This run uses the IHP SG13G2 PDK with a modified .lib file. The gates' delay, capacitance and power values were changed, so the results differ from those of the original IHP SG13G2. The other PDK files (.lef, .gds, wire RC) are unchanged.

### src/rtl/audio_dac_serializer.sv
// audio_dac_serializer: FIFO-buffered stereo I2S transmitter with bclk/lrclk divided from clk.
// Build option DAC_HOLD_ON_UNDERRUN_EN: underrun frames repeat the last popped pair instead of zeros.
module audio_dac_serializer #(
  parameter int DATA_WIDTH  = 24,
  parameter int FIFO_ADDR_W = 2,
  parameter int BCLK_DIV    = 8,
  parameter int SLOT_BITS   = 32
) (
  input  logic                  clk,
  input  logic                  reset,
  input  logic                  run,
  input  logic                  wr,
  input  logic [DATA_WIDTH-1:0] data_left,
  input  logic [DATA_WIDTH-1:0] data_right,
  output logic                  full,
  output logic                  empty,
  output logic [FIFO_ADDR_W:0]  fill_level,
  output logic                  overflow,
  output logic                  underrun,
  output logic                  bclk,
  output logic                  lrclk,
  output logic                  sdata
);
  localparam int DEPTH = 2 ** FIFO_ADDR_W;
  localparam int FRAME = 2 * SLOT_BITS;
  localparam int CW    = $clog2(BCLK_DIV + 1);
  localparam int BW    = $clog2(FRAME);
  logic [2*DATA_WIDTH-1:0] mem [DEPTH];
  logic [FIFO_ADDR_W-1:0]  wr_ptr, rd_ptr;
  logic [CW-1:0]           div_cnt;
  logic [BW-1:0]           bit_cnt, bit_nxt, pos;
  logic [DATA_WIDTH-1:0]   l_sr, r_sr, fill_l, fill_r, load_l, load_r;
  logic                    wrap, fe, frame_start, pop, push, right, in_word;
  assign full  = fill_level[FIFO_ADDR_W];
  assign empty = fill_level == '0;
  always_comb begin
    wrap        = run && div_cnt == CW'(BCLK_DIV - 1);
    fe          = wrap && bclk;
    frame_start = fe && bit_cnt == BW'(FRAME - 1);
    pop         = frame_start && !empty;
    push        = wr && (!full || pop);
    bit_nxt     = frame_start ? '0 : bit_cnt + BW'(1);
    right       = bit_nxt >= BW'(SLOT_BITS);
    pos         = right ? bit_nxt - BW'(SLOT_BITS) : bit_nxt;
    in_word     = pos != '0 && pos <= BW'(DATA_WIDTH);
    load_l      = pop ? mem[rd_ptr][2*DATA_WIDTH-1:DATA_WIDTH] : fill_l;
    load_r      = pop ? mem[rd_ptr][DATA_WIDTH-1:0] : fill_r;
  end
`ifdef DAC_HOLD_ON_UNDERRUN_EN
  logic [DATA_WIDTH-1:0] hold_l, hold_r;
  always_ff @(posedge clk or posedge reset)
    if (reset) {hold_l, hold_r} <= '0;
    else if (pop) {hold_l, hold_r} <= mem[rd_ptr];
  assign fill_l = hold_l;
  assign fill_r = hold_r;
`else
  assign fill_l = '0;
  assign fill_r = '0;
`endif
  always_ff @(posedge clk)
    if (push) mem[wr_ptr] <= {data_left, data_right};
  always_ff @(posedge clk or posedge reset) begin
    if (reset) begin
      wr_ptr     <= '0;
      rd_ptr     <= '0;
      fill_level <= '0;
      overflow   <= 1'b0;
      underrun   <= 1'b0;
      div_cnt    <= '0;
      bit_cnt    <= BW'(FRAME - 1);
      bclk       <= 1'b0;
      lrclk      <= 1'b0;
      sdata      <= 1'b0;
      l_sr       <= '0;
      r_sr       <= '0;
    end else begin
      wr_ptr     <= push ? wr_ptr + FIFO_ADDR_W'(1) : wr_ptr;
      rd_ptr     <= pop ? rd_ptr + FIFO_ADDR_W'(1) : rd_ptr;
      fill_level <= push && !pop ? fill_level + (FIFO_ADDR_W+1)'(1) :
                    pop && !push ? fill_level - (FIFO_ADDR_W+1)'(1) : fill_level;
      overflow   <= wr && !push;
      underrun   <= frame_start && empty;
      // bit_cnt parks on the last position so the first falling edge after run rises starts a frame
      if (!run) begin
        div_cnt <= '0;
        bit_cnt <= BW'(FRAME - 1);
        bclk    <= 1'b0;
        lrclk   <= 1'b0;
        sdata   <= 1'b0;
        l_sr    <= '0;
        r_sr    <= '0;
      end else begin
        div_cnt <= wrap ? '0 : div_cnt + CW'(1);
        bclk    <= bclk ^ wrap;
        if (fe) begin
          bit_cnt <= bit_nxt;
          lrclk   <= right;
          sdata   <= in_word && (right ? r_sr[DATA_WIDTH-1] : l_sr[DATA_WIDTH-1]);
          if (frame_start) begin
            l_sr <= load_l;
            r_sr <= load_r;
          end else if (in_word && right) r_sr <= r_sr << 1;
          else if (in_word) l_sr <= l_sr << 1;
        end
      end
    end
  end
endmodule
### config.mk
export PLATFORM = ihp-sg13g2
export DESIGN_NAME = audio_dac_serializer
export DESIGN_NICKNAME = d
export VERILOG_FILES = /design/src/rtl/audio_dac_serializer.sv
export SDC_FILE = /design/constraint.sdc
export NUM_CORES = 1
export LEC_CHECK = 0
export BUFFER_PORTS_ARGS = -buffer_cell sg13g2_buf_2
export CORE_ASPECT_RATIO = 0.6
export CORE_MARGIN = 20
export CORE_UTILIZATION = 60
export CTS_CLUSTER_SIZE = 5
export DETAILED_ROUTE_END_ITERATION = 7
export GPL_TIMING_DRIVEN = 0
export LIB_FILES = /design/modified/sg13g2_stdcell_typ_1p20V_25C.lib
export PLACE_DENSITY = 0.87
export SYNTH_ARGS = -nofsm -noshare
export SYNTH_HDL_FRONTEND = slang
export SYNTH_SLANG_ARGS = --single-unit
export TNS_END_PERCENT = 1
### constraint.sdc
create_clock -name clk -period 1.4 [get_ports clk]
set_input_delay 0.07 -clock clk [delete_from_list [all_inputs] [get_ports clk]]
set_output_delay 0.07 -clock clk [all_outputs]
set_load 0.05 [all_outputs]
### ihp-sg13g2_excerpts/config.mk
# Excerpt of ihp-sg13g2/config.mk
# A value set with ?= is a default, which the design's own settings replace.
export DONT_USE_CELLS += \
sg13g2_lgcp_1 \
sg13g2_sighold \
sg13g2_slgcp_1 \
sg13g2_dfrbp_2
export IO_PLACER_V ?= Metal2
export IO_PLACER_H ?= Metal3
export CORE_MARGIN ?= 17.5
export PLACE_DENSITY ?= 0.65
export MIN_ROUTING_LAYER    ?= Metal2
export MAX_ROUTING_LAYER    ?= Metal5
### ihp-sg13g2_excerpts/tech.lef
# Excerpt of ihp-sg13g2/lef/sg13g2_tech.lef
LAYER Metal2
  TYPE ROUTING ;
  DIRECTION VERTICAL ;
  PITCH 0.48 ;
  WIDTH 0.20 ;
END Metal2
LAYER Metal3
  TYPE ROUTING ;
  DIRECTION HORIZONTAL ;
  PITCH 0.42 ;
  WIDTH 0.20 ;
END Metal3
LAYER Metal4
  TYPE ROUTING ;
  DIRECTION VERTICAL ;
  PITCH 0.48 ;
  WIDTH 0.20 ;
END Metal4
LAYER Metal5
  TYPE ROUTING ;
  DIRECTION HORIZONTAL ;
  PITCH 0.42 ;
  WIDTH 0.20 ;
END Metal5
# Excerpt of ihp-sg13g2/lef/sg13g2_stdcell.lef
SITE CoreSite
  CLASS CORE ;
  SIZE 0.48 BY 3.78 ;
END CoreSite
### ihp-sg13g2_excerpts/setRC.tcl
# Excerpt of ihp-sg13g2/setRC.tcl
# kohm/um and pF/um, for estimates until the routed wires are extracted.
set_layer_rc -layer Metal2 -resistance 2.53519E-03 -capacitance 1.69121E-04
set_layer_rc -layer Metal3 -resistance 1.54329E-03 -capacitance 1.82832E-04
set_layer_rc -layer Metal4 -resistance 6.31424E-04 -capacitance 1.66454E-04
set_layer_rc -layer Metal5 -resistance 6.84051E-04 -capacitance 8.57431E-05
set_wire_rc -signal -resistance 2.07259E-03 -capacitance 1.73072E-04
set_wire_rc -clock -resistance 2.48603E-03 -capacitance 1.44812E-04
### ihp-sg13g2_excerpts/modified/cells.lib
/* modified .lib: these are not the original PDK's values */
/* Excerpt of the modified library that the flow read. Cells: for some kinds of gate, the type with
   the most total area after synthesis of the first run. It also covers part of the worst setup path
   after layout of the first run. Delay tables are given for some arcs of that path, cut to the rows
   and columns near its slews and loads. Where several tables fit an arc's edges, the slowest sets
   its delay; tables that set no delay on this path are left out. The other tables are samples, cut
   to their first index points. Other cells, attributes and tables are omitted. */
/* /design/modified/sg13g2_stdcell_typ_1p20V_25C.lib (modified) */
library (sg13g2_stdcell_typ_1p20V_25C) {
  delay_model : table_lookup;
  capacitive_load_unit (1,pf);
  leakage_power_unit : "1pW";
  time_unit : "1ns";
  voltage_unit : "1V";
  nom_voltage : 1.2;
  power_lut_template (POWER_7x7ds1) {
    variable_1 : input_transition_time;
    variable_2 : total_output_net_capacitance;
  }
  lu_table_template (TIMING_DELAY_7x7ds1) {
    variable_1 : input_net_transition;
    variable_2 : total_output_net_capacitance;
  }
  power_lut_template (passive_POWER_7x1ds1) {
    variable_1 : input_transition_time;
  }
  cell (sg13g2_a21oi_2) {
    area : 14.5152;
    pin (Y) {
      direction : "output";
      function : "!((A1*A2)+B1)";
      timing () {
        related_pin : "A2";
        timing_sense : negative_unate;
        timing_type : combinational;
        cell_fall (TIMING_DELAY_7x7ds1) {
          index_1 ("0.0186, 0.0966, 0.174, 0.3294");
          index_2 ("0.001, 0.0468");
          values ( \
            "0.0386888, 0.131029", \
            "0.0652655, 0.166546", \
            "0.0823048, 0.197201", \
            "0.105726, 0.247826" \
          );
        }
      }
    }
    pin (A1) {
      direction : "input";
      capacitance : 0.00505734;
    }
    pin (A2) {
      direction : "input";
      capacitance : 0.00528984;
    }
    pin (B1) {
      direction : "input";
      capacitance : 0.0049069;
    }
  }
  cell (sg13g2_a22oi_1) {
    area : 10.8486;
    cell_leakage_power : 183.302;
    pin (Y) {
      direction : "output";
      function : "!((A1*A2)+(B1*B2))";
      internal_power () {
        related_pin : "B2";
        rise_power (POWER_7x7ds1) {
          index_1 ("0.0186, 0.0966, 0.174");
          index_2 ("0.001, 0.0234, 0.039");
          values ( \
            "0.00256344, 0.0028055, 0.00279382", \
            "0.00230112, 0.00258151, 0.00264136", \
            "0.00235303, 0.00256228, 0.00255382" \
          );
        }
      }
    }
    pin (A1) {
      direction : "input";
      capacitance : 0.00270014;
    }
    pin (A2) {
      direction : "input";
      capacitance : 0.00269325;
    }
    pin (B1) {
      direction : "input";
      capacitance : 0.00264295;
    }
    pin (B2) {
      direction : "input";
      capacitance : 0.00262339;
    }
  }
  cell (sg13g2_and2_1) {
    area : 9.072;
    cell_leakage_power : 86.6943;
    pin (X) {
      direction : "output";
      function : "(A*B)";
      timing () {
        related_pin : "A";
        timing_sense : positive_unate;
        timing_type : combinational;
        cell_rise (TIMING_DELAY_7x7ds1) {
          index_1 ("0.0186, 0.0966");
          index_2 ("0.001, 0.0234");
          values ( \
            "0.0716013, 0.145889", \
            "0.106366, 0.181705" \
          );
        }
      }
    }
    pin (A) {
      direction : "input";
      capacitance : 0.00274596;
    }
    pin (B) {
      direction : "input";
      capacitance : 0.00273901;
    }
  }
  cell (sg13g2_buf_1) {
    area : 7.2576;
    cell_leakage_power : 119.142;
    pin (X) {
      direction : "output";
      function : "A";
    }
    pin (A) {
      direction : "input";
      capacitance : 0.00181071;
    }
  }
  cell (sg13g2_buf_8) {
    area : 23.5872;
    pin (X) {
      direction : "output";
      function : "A";
      timing () {
        related_pin : "A";
        timing_sense : positive_unate;
        timing_type : combinational;
        cell_rise (TIMING_DELAY_7x7ds1) {
          index_1 ("0.0186, 0.0966, 0.174");
          index_2 ("0.001, 0.1872");
          values ( \
            "0.0329635, 0.0759395", \
            "0.0552703, 0.0989401", \
            "0.0697828, 0.114611" \
          );
        }
      }
    }
    pin (A) {
      direction : "input";
      capacitance : 0.00685262;
    }
  }
  cell (sg13g2_dfrbpq_1) {
    area : 48.9888;
    cell_leakage_power : 556.462;
    pin (Q) {
      direction : "output";
      function : "IQ";
      timing () {
        related_pin : "CLK";
        timing_sense : non_unate;
        timing_type : rising_edge;
        cell_fall (TIMING_DELAY_7x7ds1) {
          index_1 ("0.0186, 0.0966");
          index_2 ("0.001, 0.0234");
          values ( \
            "0.146571, 0.198662", \
            "0.182299, 0.23451" \
          );
        }
      }
    }
    pin (CLK) {
      direction : "input";
      capacitance : 0.0025758;
      internal_power () {
        rise_power (passive_POWER_7x1ds1) {
          index_1 ("0.0186, 0.0966, 0.174");
          values ( \
            "0.012041, 0.0116199, 0.0116487" \
          );
        }
      }
    }
    pin (D) {
      direction : "input";
      capacitance : 0.00132025;
    }
    pin (RESET_B) {
      direction : "input";
      capacitance : 0.00473059;
    }
    ff (IQ,IQN) {
      clear : "RESET_B'";
      clocked_on : "CLK";
      next_state : "D";
    }
  }
  cell (sg13g2_inv_1) {
    area : 5.4432;
    cell_leakage_power : 83.7943;
    pin (Y) {
      direction : "output";
      function : "!(A)";
      timing () {
        related_pin : "A";
        timing_sense : negative_unate;
        timing_type : combinational;
        cell_rise (TIMING_DELAY_7x7ds1) {
          index_1 ("0.0186, 0.0966, 0.174");
          index_2 ("0.001, 0.0234");
          values ( \
            "0.0131614, 0.054334", \
            "0.0254934, 0.0815226", \
            "0.031654, 0.103059" \
          );
        }
      }
    }
    pin (A) {
      direction : "input";
      capacitance : 0.0029248;
    }
  }
  cell (sg13g2_mux2_1) {
    area : 18.144;
    cell_leakage_power : 234.022;
    pin (X) {
      direction : "output";
      function : "(!S*A0)+(S*A1)";
      timing () {
        related_pin : "S";
        timing_sense : negative_unate;
        timing_type : combinational;
        when : "(A0 * !A1)";
        cell_fall (TIMING_DELAY_7x7ds1) {
          index_1 ("0.0186, 0.0966");
          index_2 ("0.001, 0.0234");
          values ( \
            "0.130291, 0.192403", \
            "0.161672, 0.223717" \
          );
        }
      }
      internal_power () {
        related_pin : "S";
        rise_power (POWER_7x7ds1) {
          index_1 ("0.0186, 0.0966, 0.174");
          index_2 ("0.001, 0.0234, 0.039");
          values ( \
            "0.00862293, 0.0089845, 0.00901063", \
            "0.00853616, 0.00887939, 0.00893487", \
            "0.00850652, 0.00878249, 0.00884101" \
          );
        }
      }
    }
    pin (A0) {
      direction : "input";
      capacitance : 0.00269713;
    }
    pin (A1) {
      direction : "input";
      capacitance : 0.00279807;
    }
    pin (S) {
      direction : "input";
      capacitance : 0.0048988;
    }
  }
  cell (sg13g2_nand2_1) {
    area : 7.2576;
    cell_leakage_power : 78.8082;
    pin (Y) {
      direction : "output";
      function : "!(A*B)";
      timing () {
        related_pin : "A";
        timing_sense : negative_unate;
        timing_type : combinational;
        cell_rise (TIMING_DELAY_7x7ds1) {
          index_1 ("0.0186, 0.0966");
          index_2 ("0.001, 0.0234, 0.039");
          values ( \
            "0.0136308, 0.0521162, 0.0780576", \
            "0.0262234, 0.0777078, 0.104575" \
          );
        }
      }
    }
    pin (A) {
      direction : "input";
      capacitance : 0.00303023;
    }
    pin (B) {
      direction : "input";
      capacitance : 0.00312703;
    }
  }
  cell (sg13g2_nor2_1) {
    area : 7.2576;
    cell_leakage_power : 51.4126;
    pin (Y) {
      direction : "output";
      function : "!(A+B)";
    }
    pin (A) {
      direction : "input";
      capacitance : 0.00319271;
    }
    pin (B) {
      direction : "input";
      capacitance : 0.00306501;
    }
  }
  cell (sg13g2_nor4_2) {
    area : 21.7728;
    pin (Y) {
      direction : "output";
      function : "!(A+B+C+D)";
      timing () {
        related_pin : "C";
        timing_sense : negative_unate;
        timing_type : combinational;
        cell_rise (TIMING_DELAY_7x7ds1) {
          index_1 ("0.0186, 0.0966");
          index_2 ("0.001, 0.0468, 0.078");
          values ( \
            "0.0731917, 0.293205, 0.440758", \
            "0.092132, 0.314103, 0.462103" \
          );
        }
      }
    }
    pin (A) {
      direction : "input";
      capacitance : 0.00604682;
    }
    pin (B) {
      direction : "input";
      capacitance : 0.00600302;
    }
    pin (C) {
      direction : "input";
      capacitance : 0.00595566;
    }
    pin (D) {
      direction : "input";
      capacitance : 0.00581067;
    }
  }
  cell (sg13g2_o21ai_1) {
    area : 9.072;
    cell_leakage_power : 160.833;
    pin (Y) {
      direction : "output";
      function : "!((A1+A2)*B1)";
      timing () {
        related_pin : "A1";
        timing_sense : negative_unate;
        timing_type : combinational;
        cell_rise (TIMING_DELAY_7x7ds1) {
          index_1 ("0.0186, 0.0966, 0.174");
          index_2 ("0.001, 0.0234, 0.039");
          values ( \
            "0.0427786, 0.143121, 0.21183", \
            "0.0610229, 0.16386, 0.23275", \
            "0.0728858, 0.18161, 0.250751" \
          );
        }
      }
    }
    pin (A1) {
      direction : "input";
      capacitance : 0.00364127;
    }
    pin (A2) {
      direction : "input";
      capacitance : 0.00360785;
    }
    pin (B1) {
      direction : "input";
      capacitance : 0.0034664;
    }
  }
  cell (sg13g2_or2_1) {
    area : 9.072;
    cell_leakage_power : 79.2775;
    pin (X) {
      direction : "output";
      function : "(A+B)";
    }
    pin (A) {
      direction : "input";
      capacitance : 0.00202437;
    }
    pin (B) {
      direction : "input";
      capacitance : 0.00188364;
    }
  }
  cell (sg13g2_or3_1) {
    area : 12.7008;
    pin (X) {
      direction : "output";
      function : "(A+B+C)";
      timing () {
        related_pin : "A";
        timing_sense : positive_unate;
        timing_type : combinational;
        cell_fall (TIMING_DELAY_7x7ds1) {
          index_1 ("0.0186, 0.0966");
          index_2 ("0.001, 0.0234");
          values ( \
            "0.0877569, 0.13722", \
            "0.105582, 0.155148" \
          );
        }
      }
    }
    pin (A) {
      direction : "input";
      capacitance : 0.00212727;
    }
    pin (B) {
      direction : "input";
      capacitance : 0.00207266;
    }
    pin (C) {
      direction : "input";
      capacitance : 0.00197053;
    }
  }
  cell (sg13g2_tiehi) {
    area : 7.2576;
    cell_leakage_power : 46.4529;
    pin (L_HI) {
      direction : "output";
      function : "1";
    }
  }
  cell (sg13g2_xnor2_1) {
    area : 14.5152;
    cell_leakage_power : 255.145;
    pin (Y) {
      direction : "output";
      function : "!(A^B)";
      timing () {
        related_pin : "A";
        timing_sense : non_unate;
        timing_type : combinational;
        cell_rise (TIMING_DELAY_7x7ds1) {
          index_1 ("0.0186, 0.0966");
          index_2 ("0.001, 0.0234, 0.039");
          values ( \
            "0.0462367, 0.158453, 0.234895", \
            "0.0696471, 0.185796, 0.262547" \
          );
        }
      }
    }
    pin (A) {
      direction : "input";
      capacitance : 0.00624019;
    }
    pin (B) {
      direction : "input";
      capacitance : 0.00564802;
    }
  }
}
(results with the modified .lib)
# After elaboration in Yosys (flattened, before gate mapping)
# Memory sizes are Yosys's and may differ from the RTL's.
# Index checks and enable logic that the tools add are counted.
# totals
regBits	70
ram_bits	192
input_bits	52
output_inout_bits	10
elab_cells	78
n_memories	1
# memory_table
memory	depth	width	read_ports	rd_clocked_by_memory_dff	write_ports	line_no	text
mem	4	48	1	0	1	28	logic [2*DATA_WIDTH-1:0] mem [DEPTH];
# op_classes
n_addsub	7
order_cmp	2
n_eq_ne	6
mux	27
bitwise_logic	1
n_reduce_logical	22
# ops
op	n
$mux W24	11
$mux W6	4
$logic_and A1 B1 Y1	12
$mux W1	8
$mux W4	2
$add A6 B1 Y6 const B	1
$eq A6 B6 Y1 const B	1
$ge A6 B6 Y1 const B	1
$le A6 B5 Y1 const B	1
$mux W3	2
$ne A3 B1 Y1 const B	2
$reduce_bool A6 Y1	1
$sub A6 B6 Y6 const B	1
$add A2 B1 Y2 const B	2
$add A4 B1 Y4 const B	1
$eq A4 B3 Y1 const B	1
$logic_not A1 Y1	4
$add A3 B1 Y3 const B	1
$logic_not A3 Y1	1
$ne A3 B3 Y1 const B	1
$reduce_and A3 Y1	1
$sub A3 B1 Y3 const B	1
$ne A2 B1 Y1 const B	1
$reduce_and A2 Y1	1
other kinds (3)	3

# Longest topological paths before layout
# Gate-level depths: netlist of the first run.
# depth
ltp_word	14
depth_mapped	10
depth_no_buf	5

# Worst setup path before layout of the first run
# Ideal clock, no wire load.
# synth_timing
path_type	reg2reg
start	register fill_level[0]
end	register r_sr[0]
setup_time_ps	112
t_arrival_ps	1163
required_ps	1288
setup_slack_ps	125
stages_incl_launch_ff	7
n_path_buf	2
period_less_slack_ps	1275
cell_sequence	dfrbpq_1 -> buf_1 -> nor3_1 -> nor3_2 -> buf_2 -> and2_1 -> a21o_1
# synth_between
elab_chain_cells	7
# synth_rtl
element	line_no	text
start, declared	17	output logic [FIFO_ADDR_W:0] fill_level,
start signal, assigned	79	fill_level <= push && !pop ? fill_level + (FIFO_ADDR_W+1)'(1) :
$logic_not A3 Y1	35	assign empty = fill_level == '0;
named net empty	16	output logic empty,
$logic_not A1 Y1	40	pop = frame_start && !empty;
$logic_and A1 B1 Y1	40	
$mux W24	47	load_r = pop ? mem[rd_ptr][DATA_WIDTH-1:0] : fill_r;
$mux W24	99	if (frame_start) begin
$mux W24	95	if (fe) begin
$mux W24	84	if (!run) begin
end signal, assigned	101	r_sr <= load_r;
end signal, assigned	102	end else if (in_word && right) r_sr <= r_sr << 1;
end, declared	32	logic [DATA_WIDTH-1:0] l_sr, r_sr, fill_l, fill_r, load_l, load_r;
# The timed path passes the listed nets, and every way through them passes these cells. The select of a mux whose other input is x is not followed.
# A chain may end at the register's enable or synchronous reset.

# Worst setup path after layout of the first run
# layout_timing
start	register bit_cnt[0]
end	memory mem[2][42] (netlist bit)
# layout_between
elab_chain_cells	7
# layout_rtl
element	line_no	text
start, declared	31	logic [BW-1:0] bit_cnt, bit_nxt, pos;
start signal, assigned	70	bit_cnt <= BW'(FRAME - 1);
start signal, assigned	86	bit_cnt <= BW'(FRAME - 1);
start signal, assigned	96	bit_cnt <= bit_nxt;
$eq A6 B6 Y1	39	frame_start = fe && bit_cnt == BW'(FRAME - 1);
$logic_and A1 B1 Y1	39	
$logic_and A1 B1 Y1	40	
$logic_or A1 B1 Y1	41	push = wr && (!full || pop);
$logic_and A1 B1 Y1	41	
$mux W1	61	if (push) mem[wr_ptr] <= {data_left, data_right};
$mux W1 (implied by the code)	61	
end, declared	28	
# No other way between the ends.

# Use of the excerpt's cells after synthesis of the first run
# synth_cells_by_type
cell	n	total_area_um2
dfrbpq_1	262	12835.1
mux2_1	193	3501.8
a22oi_1	49	531.6
buf_1	42	304.8
o21ai_1	30	272.2
nor2_1	37	268.5
nand2_1	32	232.2
buf_8	4	94.3
xnor2_1	5	72.6
inv_1	9	49.0
nor4_2	2	43.5
and2_1	3	27.2
or2_1	3	27.2
or3_1	2	25.4
a21oi_2	1	14.5
tiehi	1	7.3
types not in the excerpt (17)	138	2756.1
total	813	21063.3

# Cell delays on the worst setup path of the routed design of the first run
# Loads are pin plus wire capacitance. Wire resistance can move a delay away from a plain table lookup.
# layout_path_start
path_type	reg2reg
launch_clock_arrival_ns	0.1586
# layout_path_arcs
cell	pins	edge_in_out	input_wire_delay_ns	input_transition_ns	output_load_pF	arc_delay_ns	t_out_ns
dfrbpq_1	CLK to Q	rise to fall	0.0000	0.0120	0.0043	0.1512	0.3098
buf_4	A to X	fall to fall	0.0000	0.0221	0.0211	0.0460	0.3558
or3_1	A to X	fall to fall	0.0002	0.0178	0.0026	0.0912	0.4472
buf_2	A to X	fall to fall	0.0000	0.0218	0.0201	0.0519	0.4991
nor4_2	C to Y	fall to rise	0.0002	0.0251	0.0101	0.1184	0.6177
a21oi_2	A2 to Y	rise to fall	0.0001	0.1149	0.0054	0.0794	0.6972
buf_2	A to X	fall to fall	0.0001	0.0433	0.0301	0.0657	0.7629
nor4_2	C to Y	fall to rise	0.0005	0.0345	0.0070	0.1061	0.8695
buf_2	A to X	rise to rise	0.0001	0.0959	0.0145	0.0672	0.9368
buf_4	A to X	rise to rise	0.0004	0.0250	0.0272	0.0564	0.9935
buf_4	A to X	rise to rise	0.0003	0.0252	0.0787	0.0798	1.0736
buf_8	A to X	rise to rise	0.0022	0.0553	0.0373	0.0514	1.1272
buf_4	A to X	rise to rise	0.0005	0.0190	0.0753	0.0766	1.2042
mux2_1	S to X	rise to fall	0.0002	0.0530	0.0074	0.1620	1.3664
# layout_path_end
t_arrival_ns	1.3665
required_ns	1.4422
setup_slack_ns	0.0756

(results with the modified .lib)
==> flow_metrics.py, run 1 <==
metrics = {
    "worst_setup_path": {
        "critPathLaunchType": "flop",
        "reg2reg_depth": 13,
        "worstPathArrival_ps": 1370,
        "crit_family": "buffers and inverters",
        "cp_slowest_cell": "mux2_1",
        "cpMostUsedCell": "buf_4",
        "crit_path_max_incr_delay_ps": 160,
        "worst-r2r-setup-slack_ps": 80,
        "cp.required_ps": 1440,
        "worstReg2RegEnd": "mem[2][42]",
        "path_cells": "buf_4 > or3_1 > buf_2 > nor4_2 > a21oi_2 > buf_2 > nor4_2 > buf_2 > buf_4 > buf_4 > buf_8 > buf_4 > mux2_1",
        "cp_max_fo": 8,
        "critPathKind": "reg -> reg",
        "r2r-start": "bit_cnt[0]",
        "critical_path_buf_inv_count": 8,
        "endpoint_kind": "flop",
    },
    "run": {
        "maxCapViolCount": 0,
    },
    "clock_tree": {
        "cts_root_buf": "buf_8",
        "cts_buffers": 62,
        "cts.sinks": 262,
        "cts_tree": "done",
        "clock_latency_ps": 160,
        "clk_pin_slew_ps": 10,
        "cts-hold-fix-buffers": 0,
        "cts_buffer_depth": 3,
        "cts_max_level": 3,
    },
    "global_route": {
        "grt_pass1_wl_um": 60600,
        "grt_max_degree": 9,
        "track_usage_pct": 10.0,
        "grt_use_metal3_pct": 17.5,
        "grt_antenna_before_repair": 0,
        "grt_use_metal4_pct": 0.0849,
        "grt-busiest-layer": "Metal2",
        "use_metal2_pct": 22.8,
        "grt_pass1_vias": 8297,
        "grt_overflow_total": 0,
    },
    "timing": {
        "drv_fanout": 0,
        "finalSetupViolations": 0,
        "fin_crit_ps": 1320,
        "slew_headroom_pct": 88.9,
        "layout_setup_ws_ps": 75.6,
        "timing.final.crit_share_pct": 94.6,
        "hold_violations": 0,
        "finClkSkew_ps": 5.94,
        "worst_pin_slew_ps": 278,
        "fmax_mhz": 755,
        "slew_viol_final": 0,
        "grt_setup_unrepaired": "no",
    },
    "floorplan": {
        "fp.dieW_um": 282,
        "start_util_pct": 62.4,
        "die_y_um": 185,
        "dieArea_um2": 52200,
        "coreArea_um2": 33800,
        "num_io_pins": 62,
        "taps": 0,
        "rows": 37,
    },
    "drt": {
        "drc": 0,
        "viasPerCell": 6.26,
        "wire_per_inst_um": 33.2,
        "drt-pass1-iter-count": 4,
        "dr_total_vias": 7509,
        "drt_iter0_markers": 353,
        "wirelength_um": 39800,
        "drt.antenna.violating_nets": 0,
    },
    "placement": {
        "io_buffer_count": 59,
        "dp_hpwl_um": 28600,
        "post-place-ws_ps": -249,
        "gp_congestion": 0.515,
    },
    "min_path": {
        "hold_depth": 2,
        "hp-class": "in -> reg",
        "min-delay-start": "data_right[19]",
        "min_to": "mem[3][19]",
    },
    "yosys": {
        "avgSynthCellArea_um2": 25.9,
        "synthMuxAreaShare_pct": 25.3,
        "synthCells": 813,
        "synth_compound_area_share_pct": 5.61,
        "synth_area_um2": 21100,
        "synth_warnings": 1,
        "synth_comb_area_leader": "multiplexers",
        "synth.yosys.seq_area_share_pct": 60.9,
        "synth_seq_cells": 262,
        "synth_cell_types": 33,
        "synth_simple_gate_area_share_pct": 4.07,
        "synth_xor_xnor_area_share_pct": 0.620,
    },
    "finish": {
        "areaGrowthSynthToFinish_pct": 25.0,
        "diodes": 0,
        "drive_above_1_share_pct": 14.9,
        "fin_nets": 1249,
    },
    "power": {
        "total_leakage_power_uw": 0.642,
        "power_uw": 19000,
        "power.density_nw_per_um2": 723,
        "peakVddDrop_v": 0.00506,
    },
    "outcome": {
        "outcome": "finished, final reports clean",
    },
}
## area by class of cell
| class | instances | area (um^2) |
|---|---|---|
| plain buffers | 71 | 666 |
| tie cells | 192 | 1390 |
| inverters | 10 | 56.2 |
| fillers | 1139 | 7440 |
| multi-input cells | 469 | 7510 |
| repair buffers | 129 | 1090 |
| clock buffers | 66 | 2780 |
| flip-flops and latches | 262 | 12800 |
## per-layer routing
layer,vias up,routed length (um),part of all wire (%)
Metal3,158,19100,48
Metal4,10,781,2.0
Metal5,-,271,0.68
Metal2,3514,19600,49
Metal1,3827,-,-
## metrics by stage
step	hold WS [ps]	std cells	setup TNS [ps]	utilization, %	instance area [um^2]
final	79.5	1199	0	78.0	26300
after detailed placement	233	1127	-7130	69.4	23500
after global placement	229	1063	0	68.1	23000
after global routing	61.2	1199	0	78.0	26300
after floorplan	191	1004	0	-	22500
after CTS	60.0	1198	0	77.9	26300
## repair_timing
item                       4_1_cts  5_1_grt
setup endpoints to repair       75       93
resized for setup               12        8
pin swaps                        1        2
setup buffers                    5        1
## worst max-delay path by stage
| stage | start | endpoint | slack [ps] | depth (start not counted) |
|---|---|---|---|---|
| after detailed placement | div_cnt[0] | mem[2][42] | -250 | 12 |
| final | bit_cnt[0] | mem[2][42] | 80 | 13 |
| after CTS | div_cnt[0] | mem[3][46] | 3 | 13 |
| after floorplan | fill_level[0] | r_sr[0] | 120 | 6 |
| after global routing | div_cnt[1] | mem[2][41] | 0.8 | 13 |
| after global placement | reset | r_sr[19] | 40 | 2 |
## state kept, by name, summed over array words and instances (netlist names)
| register | count |
|---|---|
| sdata | 1 |
| l_sr | 24 |
| r_sr | 24 |
| underrun | 1 |
| div_cnt | 4 |
| mem | 192 |
| lrclk | 1 |
| overflow | 1 |
| bit_cnt | 6 |
| rd_ptr | 2 |
| wr_ptr | 2 |
| bclk | 1 |
| fill_level | 3 |
## Yosys cell counts, drive strengths merged
| cell | number | area share, % |
|---|---|---|
| a21o | 2 | 0.12 |
| a21oi | 35 | 1.5 |
| a221oi | 2 | 0.14 |
| a22oi | 49 | 2.5 |
| and2 | 3 | 0.13 |
| and3 | 2 | 0.12 |
| buf | 71 | 3.2 |
| dfrbpq | 262 | 61 |
| inv | 10 | 0.27 |
| mux2 | 193 | 17 |
| mux4 | 48 | 8.7 |
| nand2 | 32 | 1.1 |
| nand3 | 6 | 0.26 |
| nand3b | 1 | 0.060 |
| nand4 | 2 | 0.10 |
| nor2 | 37 | 1.3 |
| nor2b | 1 | 0.043 |
| nor3 | 9 | 0.46 |
| nor4 | 2 | 0.21 |
| o21ai | 30 | 1.3 |
| or2 | 3 | 0.13 |
| or3 | 2 | 0.12 |
| or4 | 1 | 0.069 |
| tiehi | 1 | 0.034 |
| xnor2 | 5 | 0.34 |
| xor2 | 4 | 0.28 |
## cells in the final DEF (no fill, tap or decap)
cell and instances:
dfrbpq_1 262, a22oi_1 49, nor4_2 2, nor2b_1 1, and3_1 1, or2_1 3
nor3_2 3, mux2_1 193, mux4_1 48, inv_2 1, buf_16 56, buf_8 14
buf_1 95, nand2_1 32, tiehi 192, buf_2 90, buf_4 11, a21oi_1 34
a21oi_2 1, nand3_1 6, or3_1 2, a21o_1 2, xor2_1 4, or4_1 1
nor2_1 37, xnor2_1 5, and2_1 3, a221oi_1 2, and3_2 1, o21ai_1 30
nand3b_1 1, nand4_1 2, nor3_1 6, inv_1 9
## logic make-up after synthesis
family | count (synthesis)
flip-flops | 262
multiplexers | 241
AO/OA/AOI/OAI | 118
AND/OR/NAND/NOR | 101
buffers and inverters | 81
XOR/XNOR | 9
other | 1
## report_power, final
part / internal [uW] / switching, uW
Sequential: 11200 / 27.8
Clock: 5180 / 2330
Combinational: 88.2 / 239
Total: 16400 / 2600
Note: power is estimated with default switching activity, not from simulation.
==> run 2: changes to the inputs <==
==> constraint.sdc (replaced) <==
create_clock -name clk -period 1.7 [get_ports clk]
set_input_delay 0.085 -clock clk [delete_from_list [all_inputs] [get_ports clk]]
set_output_delay 0.085 -clock clk [all_outputs]
set_load 0.05 [all_outputs]
(results with the modified .lib)
==> run 2 against run 1 <==
Power shrank 18%. Hold slack gained 16 ps. Combinational power shrank 18%. Highest routed layer unchanged. Global-route usage is essentially flat. Register-to-register slack gained 40 ps. Via count shrank 0.68%.
==> flow_metrics.py, run 2 (synthesis results as in run 1) <==
metrics = {
    "worst_setup_path": {
        "endpoint_kind": "flop",
        "path_cells": "or2_1 > buf_1 > nor4_2 > a21oi_2 > nor3_2 > buf_2 > buf_1 > buf_8 > buf_1 > mux2_1",
        "cpMostUsedCell": "buf_1",
        "critPathLaunchType": "flop",
        "crit_path_max_incr_delay_ps": 190,
        "worstPathArrival_ps": 1630,
        "cp_max_fo": 8,
        "critPathKind": "reg -> reg",
        "cp.required_ps": 1740,
        "cp_slowest_cell": "mux2_1",
    },
    "run": {
        "maxCapViolCount": 0,
    },
    "drt": {
        "drc": 0,
        "viasPerCell": 6.24,
        "wl_metal2_um": 19400,
        "topRoutingLayerUsed": "Metal5",
        "drt-pass1-iter-count": 4,
        "drt_iter0_markers": 326,
        "wire_per_inst_um": 33.0,
        "route.metal4.wl_um": 742,
        "wl_metal3_um": 19000,
        "dr_total_vias": 7458,
        "drt.antenna.violating_nets": 0,
        "wirelength_um": 39500,
    },
    "timing": {
        "finalSetupViolations": 0,
        "finClkSkew_ps": 5.75,
        "fin_crit_ps": 1580,
        "timing.final.crit_share_pct": 93.2,
        "slew_viol_final": 0,
        "hold_violations": 0,
        "drv_fanout": 0,
        "slew_headroom_pct": 87.9,
        "fmax_mhz": 631,
        "worst_pin_slew_ps": 303,
    },
    "global_route": {
        "track_usage_pct": 9.98,
        "grt_max_degree": 9,
        "grt_pass1_vias": 8286,
        "grt_overflow_total": 0,
        "grt_antenna_before_repair": 0,
        "grt_pass1_wl_um": 60300,
    },
    "clock_tree": {
        "cts_root_buf": "buf_8",
        "cts_buffer_depth": 3,
        "cts.sinks": 262,
        "cts_buffers": 62,
        "cts-hold-fix-buffers": 0,
        "clk_pin_slew_ps": 10,
        "cts_tree": "done",
        "clock_latency_ps": 160,
        "cts_max_level": 3,
    },
    "floorplan": {
        "rows": 37,
        "num_io_pins": 62,
        "start_util_pct": 62.4,
        "die_y_um": 185,
        "coreArea_um2": 33800,
        "fp.dieW_um": 282,
        "taps": 0,
        "dieArea_um2": 52200,
    },
    "power": {
        "peakVddDrop_v": 0.00417,
        "power.density_nw_per_um2": 597,
        "total_leakage_power_uw": 0.643,
        "power_uw": 15700,
    },
    "finish": {
        "areaGrowthSynthToFinish_pct": 24.6,
        "fin_nets": 1246,
        "multiInputGateArea_um2": 7500,
        "final_util_pct": 77.7,
        "drive_above_1_share_pct": 13.6,
        "register_area_um2": 12800,
        "top_register": "mem",
        "fillers": 1148,
        "largest_reg_flops": 192,
        "layout_common_cells": "dfrbpq_1, mux2_1, tiehi",
        "largest_registers": "mem (192), l_sr (24), r_sr (24)",
        "diodes": 0,
        "final_common_cell": "dfrbpq_1",
    },
    "placement": {
        "io_buffer_count": 59,
        "gp_congestion": 0.515,
        "dp_hpwl_um": 28600,
    },
    "outcome": {
        "outcome": "finished, final reports clean",
    },
    "min_path": {
        "hp-class": "in -> reg",
    },
}
[run 2: area by class of cell]
class                   count  area share, %
repair buffers            126           3.90
multi-input cells         469           28.6
tie cells                 192           5.31
inverters                  10          0.214
clock buffers              66           10.6
plain buffers              71           2.53
flip-flops and latches    262           48.9
[run 2: worst paths after layout]
check	cells after the start	to	start	slack, ps
min reg2reg	2	r_sr[14]	r_sr[14]	240
max	10	mem[3][37]	bit_cnt[3]	120
max reg2reg	10	mem[3][37]	bit_cnt[3]	120
min	2	mem[3][19]	data_right[19]	100
max in group asynchronous	6	bclk	reset	1150
min in group asynchronous	4	fill_level[2]	reset	280
[run 2: per-stage QoR]
| stage | worst slack [ps] | TNS [ps] | cells | instance area [um^2] | hold WS (ps) |
|---|---|---|---|---|---|
| floorplan | 425 | 0 | 1004 | 22500 | 206 |
| global placement | 326 | 0 | 1063 | 23000 | 229 |
| detailed placement | 51.5 | 0 | 1127 | 23500 | 233 |
| CTS | 23.3 | 0 | 1193 | 26200 | 75.0 |
| global route | -0.152 | -0.152 | 1196 | 26300 | 76.2 |
| finish | 115 | 0 | 1196 | 26300 | 95.3 |
[run 2: per-layer routing]
layer | vias up | track usage [%]
Metal1 | 3822 | -
Metal4 | 17 | 0.0849
Metal5 | - | 0.241
Metal3 | 131 | 17.5
Metal2 | 3488 | 22.6
[run 2: timing repair]
| item | in CTS | in global routing |
|---|---|---|
| resized for setup | 0 | 1 |
| setup endpoints to repair | 0 | 16 |
| setup buffers | 0 | 3 |
[run 2: where the power goes]
part           total (uW)  switching (uW)  internal, uW
clock                6180            1910          4270
combinational         268             196          72.1
sequential           9220            23.4          9200
[run 2: worst max-delay path: cells and delay by family (launching register included)]
kind | cells | cell delay (ps)
buffers and inverters | 5 | 550
AND/OR/NAND/NOR | 3 | 390
multiplexers | 1 | 190
flip-flops | 1 | 180
AO/OA/AOI/OAI | 1 | 170
==> run 3: changes to the inputs <==
--- a/config.mk
+++ b/config.mk
@@ -6,14 +6,16 @@
 export NUM_CORES = 1
 export LEC_CHECK = 0
 export BUFFER_PORTS_ARGS = -buffer_cell sg13g2_buf_2
+export CELL_PAD_IN_SITES_DETAIL_PLACEMENT = 0
+export CELL_PAD_IN_SITES_GLOBAL_PLACEMENT = 1
 export CORE_ASPECT_RATIO = 0.6
 export CORE_MARGIN = 20
-export CORE_UTILIZATION = 60
+export CORE_UTILIZATION = 56
 export CTS_CLUSTER_SIZE = 5
 export DETAILED_ROUTE_END_ITERATION = 7
 export GPL_TIMING_DRIVEN = 0
 export LIB_FILES = /design/modified/sg13g2_stdcell_typ_1p20V_25C.lib
-export PLACE_DENSITY = 0.87
+export PLACE_DENSITY = 0.92
 export SYNTH_ARGS = -nofsm -noshare
 export SYNTH_HDL_FRONTEND = slang
 export SYNTH_SLANG_ARGS = --single-unit
(results with the modified .lib)
==> run 3 against run 2 <==
Sequential cell count is the same. Via count shrank 2.9%. Utilization shrank 6.6 points. Fmax grew 1.1%. Largest cell class unchanged.
==> flow_metrics.py, run 3 (synthesis results as in run 1) <==
metrics = {
    "finish": {
        "final_util_pct": 71.2,
        "diodes": 0,
        "fin_nets": 1245,
        "largest_registers": "mem (192), l_sr (24), r_sr (24)",
        "layout_common_cells": "dfrbpq_1, mux2_1, tiehi",
        "areaGrowthSynthToFinish_pct": 24.6,
        "drive_above_1_share_pct": 13.6,
        "final_common_cell": "dfrbpq_1",
        "top_register": "mem",
        "fillers": 1485,
        "largest_reg_flops": 192,
        "design_area_um2": 26200,
    },
    "worst_setup_path": {
        "cp.required_ps": 1740,
        "crit_path_start": "bit_cnt[3]",
        "r2r-start": "bit_cnt[3]",
        "cp_max_fo": 8,
        "endpoint_kind": "flop",
        "critPathLaunchType": "flop",
        "critPathKind": "reg -> reg",
        "worstPathArrival_ps": 1610,
    },
    "power": {
        "p_sw_uw": 2130,
        "peakVddDrop_v": 0.00794,
        "p_int_uw": 13500,
        "power.density_nw_per_um2": 597,
        "p_comb_share_pct": 1.7,
        "power_frac_seq_pct": 58.9,
        "switching_share_pct": 13.6,
        "pwr-share-clk_pct": 39.4,
        "total_leakage_power_uw": 0.783,
    },
    "timing": {
        "fin_tns_setup_ps": 0,
        "hold_violations": 0,
        "holdWs_ps": 92.1,
        "finClkSkew_ps": 8.01,
        "timing.final.crit_share_pct": 92.2,
        "slew_headroom_pct": 88.3,
        "fin_crit_ps": 1570,
        "slew_viol_final": 0,
        "layout_setup_ws_ps": 132,
        "finalSetupViolations": 0,
        "grt_setup_unrepaired": "no",
        "fmax_mhz": 638,
        "worst_pin_slew_ps": 293,
        "drv_fanout": 0,
    },
    "floorplan": {
        "num_io_pins": 62,
        "start_util_pct": 57.1,
        "taps": 0,
        "die_y_um": 190,
        "fp.dieW_um": 290,
        "coreArea_um2": 36900,
        "rows": 39,
        "dieArea_um2": 55200,
    },
    "drt": {
        "drc": 0,
        "viasPerCell": 6.06,
        "wirelength_um": 37800,
        "drt.antenna.violating_nets": 0,
        "drt-pass1-iter-count": 6,
        "wire_per_inst_um": 31.6,
        "drt_iter0_markers": 295,
        "dr_total_vias": 7238,
    },
    "global_route": {
        "grt_max_degree": 9,
        "grt_pass1_wl_um": 57800,
        "track_usage_pct": 8.99,
        "grt_antenna_before_repair": 0,
        "grt_overflow_total": 0,
        "grt_pass1_vias": 8005,
    },
    "clock_tree": {
        "cts_max_level": 3,
        "cts_tree": "done",
        "cts_buffer_depth": 3,
        "ctsResizeCount": 0,
        "cts_root_buf": "buf_8",
        "cts.sinks": 262,
        "clk_pin_slew_ps": 10,
        "cts_buffers": 62,
        "clock_latency_ps": 160,
    },
    "placement": {
        "dpl_cell_area_um2": 23500,
        "io_buffer_count": 59,
        "post-place-ws_ps": 91.5,
        "dp_hpwl_um": 27700,
        "gp_congestion": 0.481,
    },
    "run": {
        "maxCapViolCount": 0,
    },
    "outcome": {
        "outcome": "finished, final reports clean",
    },
    "min_path": {
        "min-delay-start": "data_right[17]",
        "hp-class": "in -> reg",
    },
}
run 3: cell types whose count changed in the layout (fill, tap and decap cells not counted), sizes merged:
| cell | delta |
|---|---|
| buf | -1 |
run 3: path summary, 6_finish.rpt:
check                             end  slack, ps  cells past startpoint
setup / recovery           mem[2][35]        130                     11
setup reg to reg           mem[2][35]        130                     11
hold / removal             mem[3][17]         90                      2
min in group asynchronous   wr_ptr[0]        270                      4
hold reg to reg              r_sr[17]        240                      2
max in group asynchronous  bit_cnt[0]       1110                      6
run 3: critical path, stage by stage, from the launching register on:
cell	delay, ps
dfrbpq_1	190
or2_1	80
buf_1	70
nor4_2	160
a21oi_2	160
nor4_2	110
buf_2	70
buf_4	60
buf_1	160
buf_8	80
buf_1	140
mux2_1	190
run 3: stage by stage:
step / cells / power, uW
final: 1195 / 15700
after global routing: 1195 / 16000
after CTS: 1193 / 15700
after detailed placement: 1127 / 9510
after global placement: 1063 / 9490
after floorplan: 1004 / 9390
run 3: what timing repair did:
| action | CTS | global route |
|---|---|---|
| setup buffers | 0 | 2 |
| endpoints found under the setup margin | 0 | 16 |
| hold buffers | 0 | 0 |
run 3: layout make-up:
class | count | area [um^2] | area share, %
Multi-Input combinational cell | 469 | 7500 | 28.6
Buffer | 71 | 664 | 2.53
Inverter | 10 | 56.2 | 0.214
Sequential cell | 262 | 12800 | 48.9
Clock buffer | 66 | 2780 | 10.6
Timing Repair Buffer | 125 | 1020 | 3.87
Tie cell | 192 | 1390 | 5.31
run 3: power by group through the flow:
stage	clock network [uW]	logic, uW	registers (uW)
floorplan	0	132	9260
global placement	0	229	9260
detailed placement	0	250	9260
CTS	6200	255	9220
global route	6450	299	9230
finish	6180	265	9230
run 3: layer usage:
metal,track usage [%],wire [um],up-vias
Metal5,0,22,-
Metal4,0.0787,374,2
Metal3,16.5,18900,62
Metal2,19.7,18400,3355
Metal1,-,-,3819
